$ cat config.mk
export PLATFORM = ihp-sg13g2
export DESIGN_NAME = nco_freq_meter_flat
export DESIGN_NICKNAME = d
export VERILOG_FILES = /design/src/rtl/nco_freq_meter_if.sv /design/src/rtl/nco_freq_meter.sv /design/src/flat_wrapper.sv
export SDC_FILE = /design/constraint.sdc
export NUM_CORES = 1
export LEC_CHECK = 0
export ABC_AREA = 1
export ABC_CLOCK_PERIOD_IN_PS = 3750
export BUFFER_PORTS_ARGS = -buffer_cell sg13g2_buf_4
export CORE_ASPECT_RATIO = 1.25
export CORE_MARGIN = 20
export CORE_UTILIZATION = 60
export CTS_BUF_LIST = sg13g2_buf_8
export DETAILED_ROUTE_END_ITERATION = 10
export PLACE_DENSITY_LB_ADDON = 0.12
export RECOVER_POWER = 50
export SYNTH_ARGS = -nofsm -noshare
export SYNTH_HDL_FRONTEND = slang
export SYNTH_SLANG_ARGS = --single-unit
$ cat constraint.sdc
create_clock -name i_clk -period 3.75 [get_ports i_clk]
set_input_delay 0.75 -clock i_clk [delete_from_list [all_inputs] [get_ports i_clk]]
set_output_delay 0.75 -clock i_clk [all_outputs]
set_load 0.02 [all_outputs]
$ cat src/rtl/nco_freq_meter_if.sv
// Bundles the enable/sample inputs and measurement results of nco_freq_meter.
// The master modport is the NCO/consumer side; the slave modport is the meter.
interface nco_freq_meter_if #(
  parameter int unsigned DAC_W = 4,
  parameter int unsigned CNT_W = 10,
  parameter int unsigned PER_W = 16
);
  logic             i_en;
  logic [DAC_W-1:0] i_dac;
  logic [CNT_W-1:0] o_freq_step;
  logic [PER_W-1:0] o_period;
  logic             o_valid;
  logic             o_overflow;
  logic             o_locked;

  modport master (
    output i_en,
    output i_dac,
    input  o_freq_step,
    input  o_period,
    input  o_valid,
    input  o_overflow,
    input  o_locked
  );

  modport slave (
    input  i_en,
    input  i_dac,
    output o_freq_step,
    output o_period,
    output o_valid,
    output o_overflow,
    output o_locked
  );
endinterface

$ cat src/rtl/nco_freq_meter.sv
// Recovers an NCO tuning word from its DAC codes by counting hysteresis-comparator
// rising edges over a fixed gate window, and measures the edge-to-edge period.
module nco_freq_meter #(
  parameter int unsigned DAC_W     = 4,
  parameter int unsigned GATE_LOG2 = 16,
  parameter int unsigned CNT_W     = 10,
  parameter int unsigned PER_W     = 16,
  parameter int unsigned TH_HI     = 10,
  parameter int unsigned TH_LO     = 5
) (
  input logic            i_clk,
  input logic            i_rst,
  nco_freq_meter_if.slave bus
);

  localparam logic [GATE_LOG2-1:0] GateLast = '1;
  localparam logic [CNT_W-1:0]     CntMax   = '1;
  localparam logic [PER_W-1:0]     PerMax   = '1;
  localparam logic [DAC_W-1:0]     ThHi     = DAC_W'(TH_HI);
  localparam logic [DAC_W-1:0]     ThLo     = DAC_W'(TH_LO);

  typedef enum logic [1:0] {StIdle, StArm, StGate, StReport} state_e;

  state_e               state_q, state_d;
  logic [DAC_W-1:0]     dac_q, dac_d;
  logic                 cmp_q, cmp_d;
  logic                 rise_q, rise_d;
  logic [GATE_LOG2-1:0] gate_cnt_q, gate_cnt_d;
  logic [CNT_W-1:0]     edge_cnt_q, edge_cnt_d;
  logic                 ovf_q, ovf_d;
  logic [PER_W-1:0]     per_cnt_q, per_cnt_d;
  logic                 seen_q, seen_d;
  logic [CNT_W-1:0]     freq_step_q, freq_step_d;
  logic [PER_W-1:0]     period_q, period_d;
  logic                 valid_q, valid_d;
  logic                 overflow_q, overflow_d;
  logic                 locked_q, locked_d;

  // Front end: input register, hysteresis comparator, registered rising-edge event.
  always_comb begin
    dac_d = bus.i_dac;
    cmp_d = cmp_q;
    if (dac_q >= ThHi) begin
      cmp_d = 1'b1;
    end else if (dac_q <= ThLo) begin
      cmp_d = 1'b0;
    end
    rise_d = cmp_d & ~cmp_q;
  end

  always_comb begin
    state_d     = state_q;
    gate_cnt_d  = gate_cnt_q;
    edge_cnt_d  = edge_cnt_q;
    ovf_d       = ovf_q;
    freq_step_d = freq_step_q;
    overflow_d  = overflow_q;
    valid_d     = 1'b0;

    case (state_q)
      StIdle: begin
        if (bus.i_en) begin
          state_d = StArm;
        end
      end
      StArm: begin
        if (!cmp_q) begin
          state_d    = StGate;
          gate_cnt_d = '0;
          edge_cnt_d = '0;
          ovf_d      = 1'b0;
        end
      end
      StGate: begin
        gate_cnt_d = gate_cnt_q + 1'b1;
        if (rise_q) begin
          if (edge_cnt_q == CntMax) begin
            ovf_d = 1'b1;
          end else begin
            edge_cnt_d = edge_cnt_q + 1'b1;
          end
        end
        // Results are loaded on entry so they line up with the REPORT-cycle valid.
        if (gate_cnt_q == GateLast) begin
          state_d     = StReport;
          freq_step_d = edge_cnt_d;
          overflow_d  = ovf_d;
          valid_d     = 1'b1;
        end
      end
      StReport: begin
        state_d    = StGate;
        gate_cnt_d = '0;
        edge_cnt_d = '0;
        ovf_d      = 1'b0;
      end
      default: state_d = StIdle;
    endcase

    // Dropping enable discards the open window and keeps the last results.
    if (!bus.i_en) begin
      state_d     = StIdle;
      valid_d     = 1'b0;
      freq_step_d = freq_step_q;
      overflow_d  = overflow_q;
    end
  end

  // Period measurement and lock tracking, active from ARM onward.
  always_comb begin
    per_cnt_d = per_cnt_q;
    seen_d    = seen_q;
    period_d  = period_q;
    locked_d  = locked_q;

    if (state_q == StIdle) begin
      per_cnt_d = '0;
      seen_d    = 1'b0;
    end else if (rise_q) begin
      per_cnt_d = '0;
      seen_d    = 1'b1;
      if (seen_q) begin
        period_d = (per_cnt_q == PerMax) ? PerMax : per_cnt_q + 1'b1;
        locked_d = (per_cnt_q != PerMax);
      end
    end else if (per_cnt_q == PerMax) begin
      locked_d = 1'b0;
    end else begin
      per_cnt_d = per_cnt_q + 1'b1;
    end

    if (!bus.i_en) begin
      locked_d = 1'b0;
    end
  end

  always_ff @(posedge i_clk) begin
    if (i_rst) begin
      state_q     <= StIdle;
      dac_q       <= '0;
      cmp_q       <= 1'b0;
      rise_q      <= 1'b0;
      gate_cnt_q  <= '0;
      edge_cnt_q  <= '0;
      ovf_q       <= 1'b0;
      per_cnt_q   <= '0;
      seen_q      <= 1'b0;
      freq_step_q <= '0;
      period_q    <= '0;
      valid_q     <= 1'b0;
      overflow_q  <= 1'b0;
      locked_q    <= 1'b0;
    end else begin
      state_q     <= state_d;
      dac_q       <= dac_d;
      cmp_q       <= cmp_d;
      rise_q      <= rise_d;
      gate_cnt_q  <= gate_cnt_d;
      edge_cnt_q  <= edge_cnt_d;
      ovf_q       <= ovf_d;
      per_cnt_q   <= per_cnt_d;
      seen_q      <= seen_d;
      freq_step_q <= freq_step_d;
      period_q    <= period_d;
      valid_q     <= valid_d;
      overflow_q  <= overflow_d;
      locked_q    <= locked_d;
    end
  end

  assign bus.o_freq_step = freq_step_q;
  assign bus.o_period    = period_q;
  assign bus.o_valid     = valid_q;
  assign bus.o_overflow  = overflow_q;
  assign bus.o_locked    = locked_q;

endmodule

$ cat src/flat_wrapper.sv
// flat-port wrapper written by rule: the top's interface ports become plain ports
module nco_freq_meter_flat 
#(
  parameter int unsigned DAC_W     = 4,
  parameter int unsigned GATE_LOG2 = 16,
  parameter int unsigned CNT_W     = 10,
  parameter int unsigned PER_W     = 16,
  parameter int unsigned TH_HI     = 10,
  parameter int unsigned TH_LO     = 5
)
  (i_clk, i_rst, bus_i_en, bus_i_dac, bus_o_freq_step, bus_o_period, bus_o_valid, bus_o_overflow, bus_o_locked);
  nco_freq_meter_if #(.DAC_W(DAC_W), .CNT_W(CNT_W), .PER_W(PER_W)) bus_i ();
  input logic i_clk;
  input logic i_rst;
  input wire logic [$bits(bus_i.i_en)-1:0] bus_i_en;
  input wire logic [$bits(bus_i.i_dac)-1:0] bus_i_dac;
  output wire logic [$bits(bus_i.o_freq_step)-1:0] bus_o_freq_step;
  output wire logic [$bits(bus_i.o_period)-1:0] bus_o_period;
  output wire logic [$bits(bus_i.o_valid)-1:0] bus_o_valid;
  output wire logic [$bits(bus_i.o_overflow)-1:0] bus_o_overflow;
  output wire logic [$bits(bus_i.o_locked)-1:0] bus_o_locked;
  assign bus_i.i_en = bus_i_en;
  assign bus_i.i_dac = bus_i_dac;
  assign bus_o_freq_step = bus_i.o_freq_step;
  assign bus_o_period = bus_i.o_period;
  assign bus_o_valid = bus_i.o_valid;
  assign bus_o_overflow = bus_i.o_overflow;
  assign bus_o_locked = bus_i.o_locked;
  nco_freq_meter #(.DAC_W(DAC_W), .GATE_LOG2(GATE_LOG2), .CNT_W(CNT_W), .PER_W(PER_W), .TH_HI(TH_HI), .TH_LO(TH_LO)) u_core (.i_clk(i_clk), .i_rst(i_rst), .bus(bus_i));
endmodule
==> results of run 1 <==
-- per-layer routing --
| metal | part of all wire, % | vias to the layer above |
|---|---|---|
| Metal1 | - | 1737 |
| Metal2 | 60 | 1358 |
| Metal3 | 38 | 66 |
| Metal4 | 2.7 | 0 |
| Metal5 | 0 | - |
-- critical path: stages, from the launching register on --
cell	delay (ps)
dfrbpq_1	200
nand3_1	150
nor3_2	160
nand4_1	220
nor3_1	220
nand4_1	240
nor3_2	180
nand3_1	270
inv_2	90
buf_1	170
nor2_1	80
nor2_1	70
-- where the power goes --
part / switching, mW / internal [mW]
sequential: 0.00216 / 1.16
clock: 0.203 / 0.329
combinational: 0.0310 / 0.0106
total: 0.236 / 1.50
-- Yosys cell counts (all sizes together) (2+ instances only) --
cell    number
inv         45
dfrbpq      80
xnor2       13
nor2        71
and3         2
nand3       13
nand4       15
a21oi       49
nor3        16
nand2b       5
nor2b       22
buf         21
nand2       64
a22oi        5
o21ai       27
-- flip-flops by register name (all words and copies together), names as in the netlist --
signal	flops
u_core.bus.o_period	16
u_core.gate_cnt_q	16
u_core.per_cnt_q	16
u_core.bus.o_freq_step	10
u_core.edge_cnt_q	10
u_core.dac_q	3
u_core.state_q	2
u_core.bus.o_locked	1
u_core.bus.o_overflow	1
u_core.bus.o_valid	1
u_core.cmp_q	1
u_core.ovf_q	1
u_core.rise_q	1
u_core.seen_q	1
-- cells by family after synthesis --
logic type             after synthesis
buffers and inverters               66
AO/OA/AOI/OAI                       83
other                                1
AND/OR/NAND/NOR                    210
XOR/XNOR                            14
flip-flops                          80
-- area by class of cell --
cell class / instances / area [um^2] / share of cell area [%]
clock buffer: 17 / 401 / 4.78
inverter: 45 / 247 / 2.94
multi-input combinational: 307 / 2770 / 33.0
sequential: 80 / 3920 / 46.7
tie: 80 / 581 / 6.92
timing repair buffer: 62 / 479 / 5.71
-- path summary, 6_finish.rpt --
kind | from | to | slack, ps
hold / removal | u_core.cmp_q | u_core.rise_q | 300
setup reg to reg | u_core.gate_cnt_q[2] | u_core.bus.o_freq_step[6] | 1570
hold reg to reg | u_core.cmp_q | u_core.rise_q | 300
setup / recovery | u_core.gate_cnt_q[2] | u_core.bus.o_freq_step[6] | 1570
==> results.txt, run 1 <==
The flow ran to the end, but the final reports show violations. The checks that failed: max-fanout violations. The number of instances in the placed design is 574. The number of buffers inserted for hold repair after clock tree synthesis is 0. In the final design database the tool counted 600 nets. The category of the worst setup path capture point is a register. The worst clock skew is 4.76 ps.

The remaining global-route overflow is 0. The path class of the tightest hold or removal check is register to register. The Metal2 wire length came out at 6650 um. The floorplan die area is 0.0222 mm^2. The synthesized netlist devotes 10.8% of its cell area to compound gates.

For the worst setup path, the data arrival time is 2280 ps. The number of ports placed on the die boundary is 36. For this run, the number of Yosys warnings is 1. With fillers left out, the area of the finished cells amounts to 0.00839 mm^2. Headroom to the max-slew limit came out at 84.7%. The synthesized netlist contains 27 unique library cells. The count of filler cells inserted in the layout is 535. The core utilization of the finished layout came out at 73.9%. The number of placement rows came out at 31. The clock root buffer master is buf_8. The global-route wire length before repair is 18800 um.

The share of the yosys chip area belonging to registers came out at 55.1%. Synthesis produced a netlist whose cell count is 454. The DRC marker count from the first detailed-route iteration came out at 153. The synthesized design contains 80 register bits. The classification of the worst setup path is register to register. The clock sink total is 80. Setup repair after global routing left no endpoint under its margin. The total negative setup slack came out at 0 ps. The maximum fanout along the worst path came out at 8. The average vias per placed instance came out at 5.35.

In this run the power density over the cells is 207 mW/mm^2. The count of unresolved DRC violations after routing is 0. The well tap count is 0. The transition time at the pin with the least slew margin came out at 385 ps. The synthesized area per cell came out at 15.7 um^2. Wire segments on Metal4 add up to 301 um in the final route. The number of max-cap violations came out at 0.

The post-detailed-route count of antenna-violating nets came out at 0. The Metal3 wire length is 4180 um. The number of global-route vias before repair came out at 3148. The routed via count came out at 3161. The region available for standard cell placement spans 0.0114 mm^2. The total cell area at the placement stage came out at 0.00822 mm^2. The setup slack at placement came out at 1600 ps. The global routing stage identified its most utilized layer as Metal2. The post-synthesis share of cell area spent on xor and xnor gates is 2.86%. The number of buffers inserted by post-CTS setup repair came out at 0. The worst setup path is launched from a register. For the worst-skew pair, the clock arrives at the later sink with an insertion delay of 220 ps. Entering global routing, the biggest net connects 17 pins. The Metal3 capacity usage during global routing came out at 9.83%. The wire length reported by the detailed router is 11100 um. Derived from the worst setup path, the maximum achievable clock frequency is 458 MHz. The final critical-path required period came out at 2180 ps. The count of H-tree levels built during CTS came out at 4. The share of Yosys cell area claimed by the top area cell type came out at 55.1%. The Metal4 track demand over resource in global routing is 0%.

The number of cells traversed by the worst register-to-register path came out at 11. The leakage power figure came out at 221 nW. Of the cells placed in the final design, the portion with a size suffix greater than 1 is 7.45%.

The finished layout holds 591 standard cells, fillers aside. At the worst endpoint, the required time is 3850 ps. The count of cells along the worst hold path came out at 1.

The total clock buffers created by CTS came out at 17. The half-perimeter wire length after placement came out at 8790 um. The number of antenna violations at the first check in global routing is 0. In the layout the commonest cells are dfrbpq_1, tiehi, nor2_1. The worst hold slack across all endpoints is 301 ps.

TritonCTS built the clock tree. Setup violations remaining at the end of the flow were counted as 0. By area, the combinational part of the netlist is dominated by simple AND/OR/NAND/NOR gates. The die boundary width is 137 um. The number of hold-slack violations in the final timing report is 0. The post-cts resize count is 0. The post-synthesis share of cell area spent on and, or, nand and nor gates came out at 25.3%.

The final max-slew violation count came out at 0. The global placement routability congestion came out at 0.510. The setup slack after layout came out at 1570 ps. The first-pass detailed-route iteration total came out at 4.

dfrbpq_1 takes more of the synthesized area than any other cell. The global routing usage on Metal2 came out at 21.7%. The worst path uses 58.2% of the clock period. The effective utilization at floorplan came out at 62.6%.

The die span in y came out at 162 um. The all-layer global routing usage is 7.47%. The number of max-fanout violations in the final report came to 1. The number of buffers on the longest clock path is 2. The cell area that synthesis handed to floorplanning was 0.00711 mm^2. The detailed-route wire length per cell came out at 18.8 um. Of the post-synthesis cell area, the part taken by muxes is 0%. The most frequently used flop master after synthesis is dfrbpq_1. The clock-pin slew of the registers on the worst-case setup and hold paths came out at 30 ps.

The overall power after layout came out at 1.74 mW. 0 antenna diodes ended up in the layout. The area overhead of the layout relative to synthesis came out at 18.0%.

The maximum resistive drop on vdd came out at 2420 uV. After synthesis, the cell types taking the most area are dfrbpq_1, nor2_1, a21oi_1. The quantity of I/O buffers inserted on ports came out at 34.
No activity file was read; power rests on OpenSTA's default activity.
==> inputs of run 2 (changes only) <==
Settings changed: ABC_CLOCK_PERIOD_IN_PS 3750 to 1800, CORE_UTILIZATION 60 to 54.
Clock period 3.75 ns to 1.8 ns, I/O delays scaled along.
==> results.txt, run 2 (same netlist as run 1, synthesis figures left out) <==
The final critical-path required period was 1720 ps (-460 ps). The number of antenna violations at the first check in global routing came out at 0 (unchanged). The most numerous cell type found on the critical path is nor3_2. The clock root buffer master is buf_8. The setup slack at placement came out at 12.8 ps (-1580 ps). The number of buffers on the longest clock path is 2 (unchanged). The share of final-layout standard cells stronger than drive strength 1 is 14.1% (+6.7 points). The number of max-fanout violations in the final report came out at 1 (unchanged).

The global-route wire length before repair is 18600 um (-0.96%). The maximum clock rate came out at 580 MHz (+27%). The final max-slew violation count came to 0 (unchanged).

The first-pass detailed-route iteration total came to 4 (unchanged). The number of hold-slack violations in the final timing report is 0 (unchanged). The DRC marker count from the first detailed-route iteration is 142 (-7.2%). The final cycle utilization of the critical path came out at 95.7% (+37 points). The final reports fail on max-fanout violations. The remaining global-route overflow came out at 0 (unchanged). The floorplan die area was 0.0240 mm^2 (+8.1%). The number of placement rows was 33 (+6.5%). The well tap count came out at 0 (unchanged). The average vias per placed instance is 5.14 (-4.0%).

The maximum number of pins on one net before global-route repair came to 17 (unchanged). The clock sink total came out at 80 (unchanged). The count of H-tree levels built during CTS is 4 (unchanged). The worst-path cell with the longest stage delay is dfrbpq_2. The die boundary width is 143 um (+3.8%). The worst clock skew is 6.34 ps (+1.58 ps). The all-layer global routing usage is 6.63% (-0.84 points).

The total core area was 0.0128 mm^2 (+12%). The maximum cell stage delay along the critical path is 190 ps (-80 ps). STA classifies the critical path endpoint as a register.

The detailed-route wire length per cell is 18.3 um (-2.9%). The total negative setup slack is 0 ps (unchanged). The global placement routability congestion came out at 0.466 (-8.6%). The wire length reported by the detailed router is 11400 um (+2.2%). The total clock buffers created by CTS came out at 17 (unchanged). The required time of the worst setup path is 1910 ps (-1940 ps). Setup repair after global routing could not meet its margin everywhere.

The clock-pin slew of the registers on the worst-case setup and hold paths came out at 30 ps (about the same). The number of antenna repair diodes came out at 0 (unchanged). The run finished, with violations left.

The critical path data arrival time is 1830 ps (-450 ps). The number of setup violations in the final report came out at 0 (unchanged). The insertion delay to the later sink of the worst-skew pair was 220 ps (about the same). The worst hold path belongs to the class register to register. The setup slack after layout is 77.3 ps (-1490 ps). The worst-case headroom to the max-slew limit is 82.6% (-2.0 points). The count of unresolved DRC violations after routing came out at 0 (unchanged). The most common cell after layout, fill and taps aside is tiehi. The quantity of I/O buffers inserted on ports is 34 (unchanged). The effective utilization at floorplan came out at 55.8% (-6.8 points). TritonCTS built the clock tree. The number of ports placed on the die boundary came out at 36 (unchanged). The number of global-route vias before repair is 3174 (+0.83%).

The worst setup path is launched from a register. The post-detailed-route count of antenna-violating nets is 0 (unchanged). The area overhead of the layout relative to synthesis is 24.7%.

The total power density per cell area was 409 mW/mm^2 (+98%). The net total in the final layout came out at 631 (+5.2%). Traced cell by cell, the critical path runs through nand3_1, nor3_2, nand4_1, buf_2, nor3_2, nand4_1, nor3_2, nand3_1, buf_1, nand2b_1, nand2_1, nor2_1. The classification of the worst setup path is register to register. The number of max-cap violations came out at 0 (unchanged). The half-perimeter wire length after placement came out at 8700 um (-0.96%). The maximum resistive drop on vdd came out at 5620 uV (+130%). The top cell types in the final layout, fill and taps aside, are tiehi, buf_1, dfrbpq_1. The die span in y was 168 um (+4.1%). The leakage power figure came out at 289 nW (+31%). The maximum fanout along the worst path came out at 4 (-4).

The transition time at the pin with the least slew margin came out at 436 ps (+50.8 ps). The routed via count is 3194 (+1.0%).
==> run 2: changes by cell type in the layout (fill, tap and decap cells not counted), sizes merged <==
cell,delta
buf,+28
dlygate4sd2,+3
==> run 2: per-layer routing <==
layer	share of wire (%)	routed length, um	GRT usage (%)
Metal5	0.062	7	0
Metal4	2.3	265	0
Metal3	37	4200	9.29
Metal2	61	6900	18.2
==> run 2: path summary, 6_finish.rpt <==
check / startpoint / to / slack (ps) / depth (start not counted)
worst min register to register: u_core.cmp_q / u_core.rise_q / 300 / 1
worst max register to register: u_core.gate_cnt_q[0] / u_core.bus.o_freq_step[1] / 80 / 12
worst max-delay path: u_core.gate_cnt_q[0] / u_core.bus.o_freq_step[1] / 80 / 12
worst min-delay path: u_core.cmp_q / u_core.rise_q / 300 / 1
==> run 2: critical path, delay by kind of cell (launching register included) <==
family / cells / cell delay (ps)
and+or+nand+nor: 10 / 1190
buffers and inverters: 2 / 240
DFF: 1 / 190
==> run 2: power breakdown <==
part / switching [mW] / internal, mW / total [mW]
registers: 0.00380 / 2.42 / 2.42
logic: 0.0681 / 0.0243 / 0.0924
clock network: 0.430 / 0.686 / 1.12
==> run 2: area by class of cell <==
type                    instances  area, um^2
flip-flops and latches         80        3930
inverters                      45         247
repair buffers                 93         813
multi-input cells             307        2900
fillers                       602        3880
tie cells                      80         581
clock buffers                  17         401
==> run 2: what timing repair did <==
item,CTS,global route
resized for setup,2,37
pin swaps,2,22
endpoints found under the setup margin,5,44
hold buffers,0,0
setup buffers,2,16
==> run 2: per-stage QoR <==
step / power (mW) / utilization, % / hold WS, ps / cells / instance area [um^2]
floorplan: 2.50 / - / 262 / 533 / 7690
global placement: 2.53 / 65.8 / 293 / 588 / 8400
detailed placement: 2.53 / 65.8 / 294 / 588 / 8400
CTS: 3.66 / 69.2 / 275 / 607 / 8820
global route: 3.74 / 69.5 / 326 / 622 / 8870
finish: 3.63 / 69.5 / 296 / 622 / 8870
==> inputs of run 3 (changes only) <==
Settings changed: CORE_ASPECT_RATIO 1.25 to 1.5, CTS_BUF_LIST sg13g2_buf_8 to sg13g2_buf_2.
==> results.txt, run 3 (same netlist as run 1, synthesis figures left out) <==
The flow ran to the end, but the final reports show violations. The final reports fail on max-fanout violations. The overall power after layout is 3.03 mW (-17%). The global placement routability congestion is 0.464 (-0.52%). The classification of the worst setup path is register to register. The Metal4 track demand over resource in global routing came out at 0% (unchanged). The floorplan die area came out at 0.0241 mm^2 (+0.55%). The worst hold path begins at bus_i_dac[1]. The leakage power figure came out at 280 nW (-3.1%). The total power density per cell area came out at 353 mW/mm^2 (-14%).

The number of hold-slack violations in the final timing report is 0 (unchanged). The number of placement rows is 36 (+9.1%). The remaining global-route overflow is 0 (unchanged). The final max-slew violation count is 0 (unchanged). The Metal3 capacity usage during global routing came to 8.81% (-0.47 points). The area overhead of the layout relative to synthesis came out at 20.8%. The average vias per placed instance is 5.21 (+1.5%).

The number of global-route vias before repair came to 3209 (+1.1%). Setup repair after global routing could not meet its margin everywhere. The net total in the final layout is 632 (+0.16%). STA classifies the critical path endpoint as a register.

The number of antenna repair diodes came out at 0 (unchanged). The number of buffers on the longest clock path came out at 2 (unchanged). The setup slack after layout is 115 ps (+38.0 ps). The clock-pin slew of the registers on the worst-case setup and hold paths is 60 ps (+30 ps). The maximum number of pins on one net before global-route repair came out at 17 (unchanged). The setup slack at placement came out at 29.0 ps (+16.3 ps). The number of antenna violations at the first check in global routing is 0 (unchanged).

The half-perimeter wire length after placement is 8710 um (+0.14%). The wire length reported by the detailed router came to 11300 um (-0.40%). The worst min-delay path endpoint is u_core.dac_q[1]. The transition time at the pin with the least slew margin came out at 538 ps (+103 ps). The total clock buffers created by CTS is 17 (unchanged). The all-layer global routing usage is 6.69% (+0.054 points). The total core area came out at 0.0127 mm^2 (-0.64%). The number of buffers inserted for hold repair after clock tree synthesis is 0 (unchanged).

The die span in y came to 181 um (+7.3%). The die boundary width is 134 um (-6.3%). The cell area after layout is 0.00859 mm^2 (-3.1%). The quantity of I/O buffers inserted on ports came out at 34 (unchanged). The first-pass detailed-route iteration total came out at 4 (unchanged).

The count of unresolved DRC violations after routing is 0 (unchanged). The min-delay analysis places its worst path in the category primary input to register. The endpoint identified for the worst register-to-register timing path is u_core.bus.o_period[3]. The total cell area at the placement stage is 0.00837 mm^2 (-0.32%). In this run the most used layer during global routing was Metal2.

The well tap count came out at 0 (unchanged). The maximum clock rate came to 594 MHz (+2.3%). The DRC marker count from the first detailed-route iteration came to 135 (-4.9%). The number of cells traversed by the worst register-to-register path is 15 (+3). The most common cell after layout, fill and taps aside is buf_1. The worst clock skew came out at 8.99 ps (+2.65 ps). The final critical-path required period came out at 1680 ps (-38.0 ps). The maximum resistive drop on vdd is 3240 uV (-42%). The top cell types in the final layout, fill and taps aside, are buf_1, tiehi, dfrbpq_1. In this run the critical register-to-register path is launched from u_core.per_cnt_q[0]. The global-route wire length before repair is 18400 um (-1.2%). TritonCTS built the clock tree.

The routed via count came out at 3247 (+1.7%). The clock root buffer master is buf_2. The worst setup path is launched from a register. The share of final-layout standard cells stronger than drive strength 1 came out at 12.8% (-1.3 points). The number of ports placed on the die boundary came out at 36 (unchanged).

The critical path data arrival time came to 1900 ps (+70 ps). The worst-case headroom to the max-slew limit is 78.5% (-4.1 points). The count of cells along the worst hold path is 2 (+1). The final cycle utilization of the critical path came out at 93.6% (-2.1 points). The global routing usage on Metal2 is 19.1% (+0.95 points). The clock sink total came to 80 (unchanged). The number of max-cap violations came to 0 (unchanged).

The setup slack of the most critical reg-to-reg path was 120 ps (+40 ps). The insertion delay to the later sink of the worst-skew pair is 340 ps (+120 ps). The number of setup violations in the final report is 0 (unchanged). The effective utilization at floorplan is 56.1% (+0.36 points).

The post-detailed-route count of antenna-violating nets came to 0 (unchanged). The maximum fanout along the worst path was 5 (+1). The total negative setup slack came to 0 ps (unchanged). The detailed-route wire length per cell is 18.2 um (-0.56%). The required time of the worst setup path came out at 2010 ps (+100 ps). The number of max-fanout violations in the final report came out at 1 (unchanged). The count of H-tree levels built during CTS is 4 (unchanged).
[run 3: changes by cell type in the layout (fill, tap and decap cells not counted), sizes merged]
cell	previous run	this run
buf	107	109
dlygate4sd2	3	2
[run 3: stage by stage]
step | hold WS (ps) | instances | util (%)
global placement | 297 | 588 | 66.0
finish | 167 | 623 | 67.8
detailed placement | 300 | 588 | 66.0
floorplan | 262 | 533 | -
global route | 107 | 623 | 67.8
CTS | 142 | 606 | 67.3
[run 3: worst max path at each step]
| stage | depth (start not counted) | slack, ps | from | endpoint |
|---|---|---|---|---|
| 4_1_cts | 15 | 4 | u_core.per_cnt_q[0] | u_core.bus.o_period[1] |
| 2_1_floorplan | 15 | 210 | u_core.per_cnt_q[0] | u_core.bus.o_period[4] |
| 3_5_place_dp | 15 | 30 | u_core.per_cnt_q[0] | u_core.bus.o_period[3] |
| 5_1_grt | 15 | -60 | u_core.per_cnt_q[0] | u_core.bus.o_period[11] |
| 3_3_place_gp | 15 | 80 | u_core.per_cnt_q[0] | u_core.bus.o_period[0] |
| 6_report | 15 | 120 | u_core.per_cnt_q[0] | u_core.bus.o_period[3] |
[run 3: timing repair]
action,4_1_cts,5_1_grt
setup endpoints to repair,1,43
hold endpoints to repair,0,0
setup buffers,1,17
pin swaps,1,18
gates resized for setup,0,34
[run 3: layout make-up]
type	instances	area (um^2)
fill	675	4080
timing repair buffer	94	778
tie	80	581
clock buffer	17	154
sequential	80	3920
multi-input combinational	307	2910
inverter	45	247
[run 3: worst max-delay path, stage by stage (launching register included)]
cell and delay, ps:
dfrbpq_2 200, nand2_2 60, nor2_2 90, nand2_2 80, nor2_2 100, nand3_1 140
nor2_2 90, nand2_2 60, nor2_2 70, nand3_1 120, nor3_2 130, nand2_2 80
nor2b_2 110, buf_8 110, nor2b_2 50, a21oi_2 70
[run 3: report_power, final]
part / internal, mW / switching, mW / total (mW)
clock: 0.184 / 0.357 / 0.541
sequential: 2.40 / 0.00403 / 2.40
combinational: 0.0233 / 0.0664 / 0.0898
[run 3: metal layers]
layer / up-vias / wire length [um]
Metal5: - / 46
Metal4: 5 / 406
Metal3: 57 / 4080
Metal2: 1390 / 6800
Metal1: 1795 / -
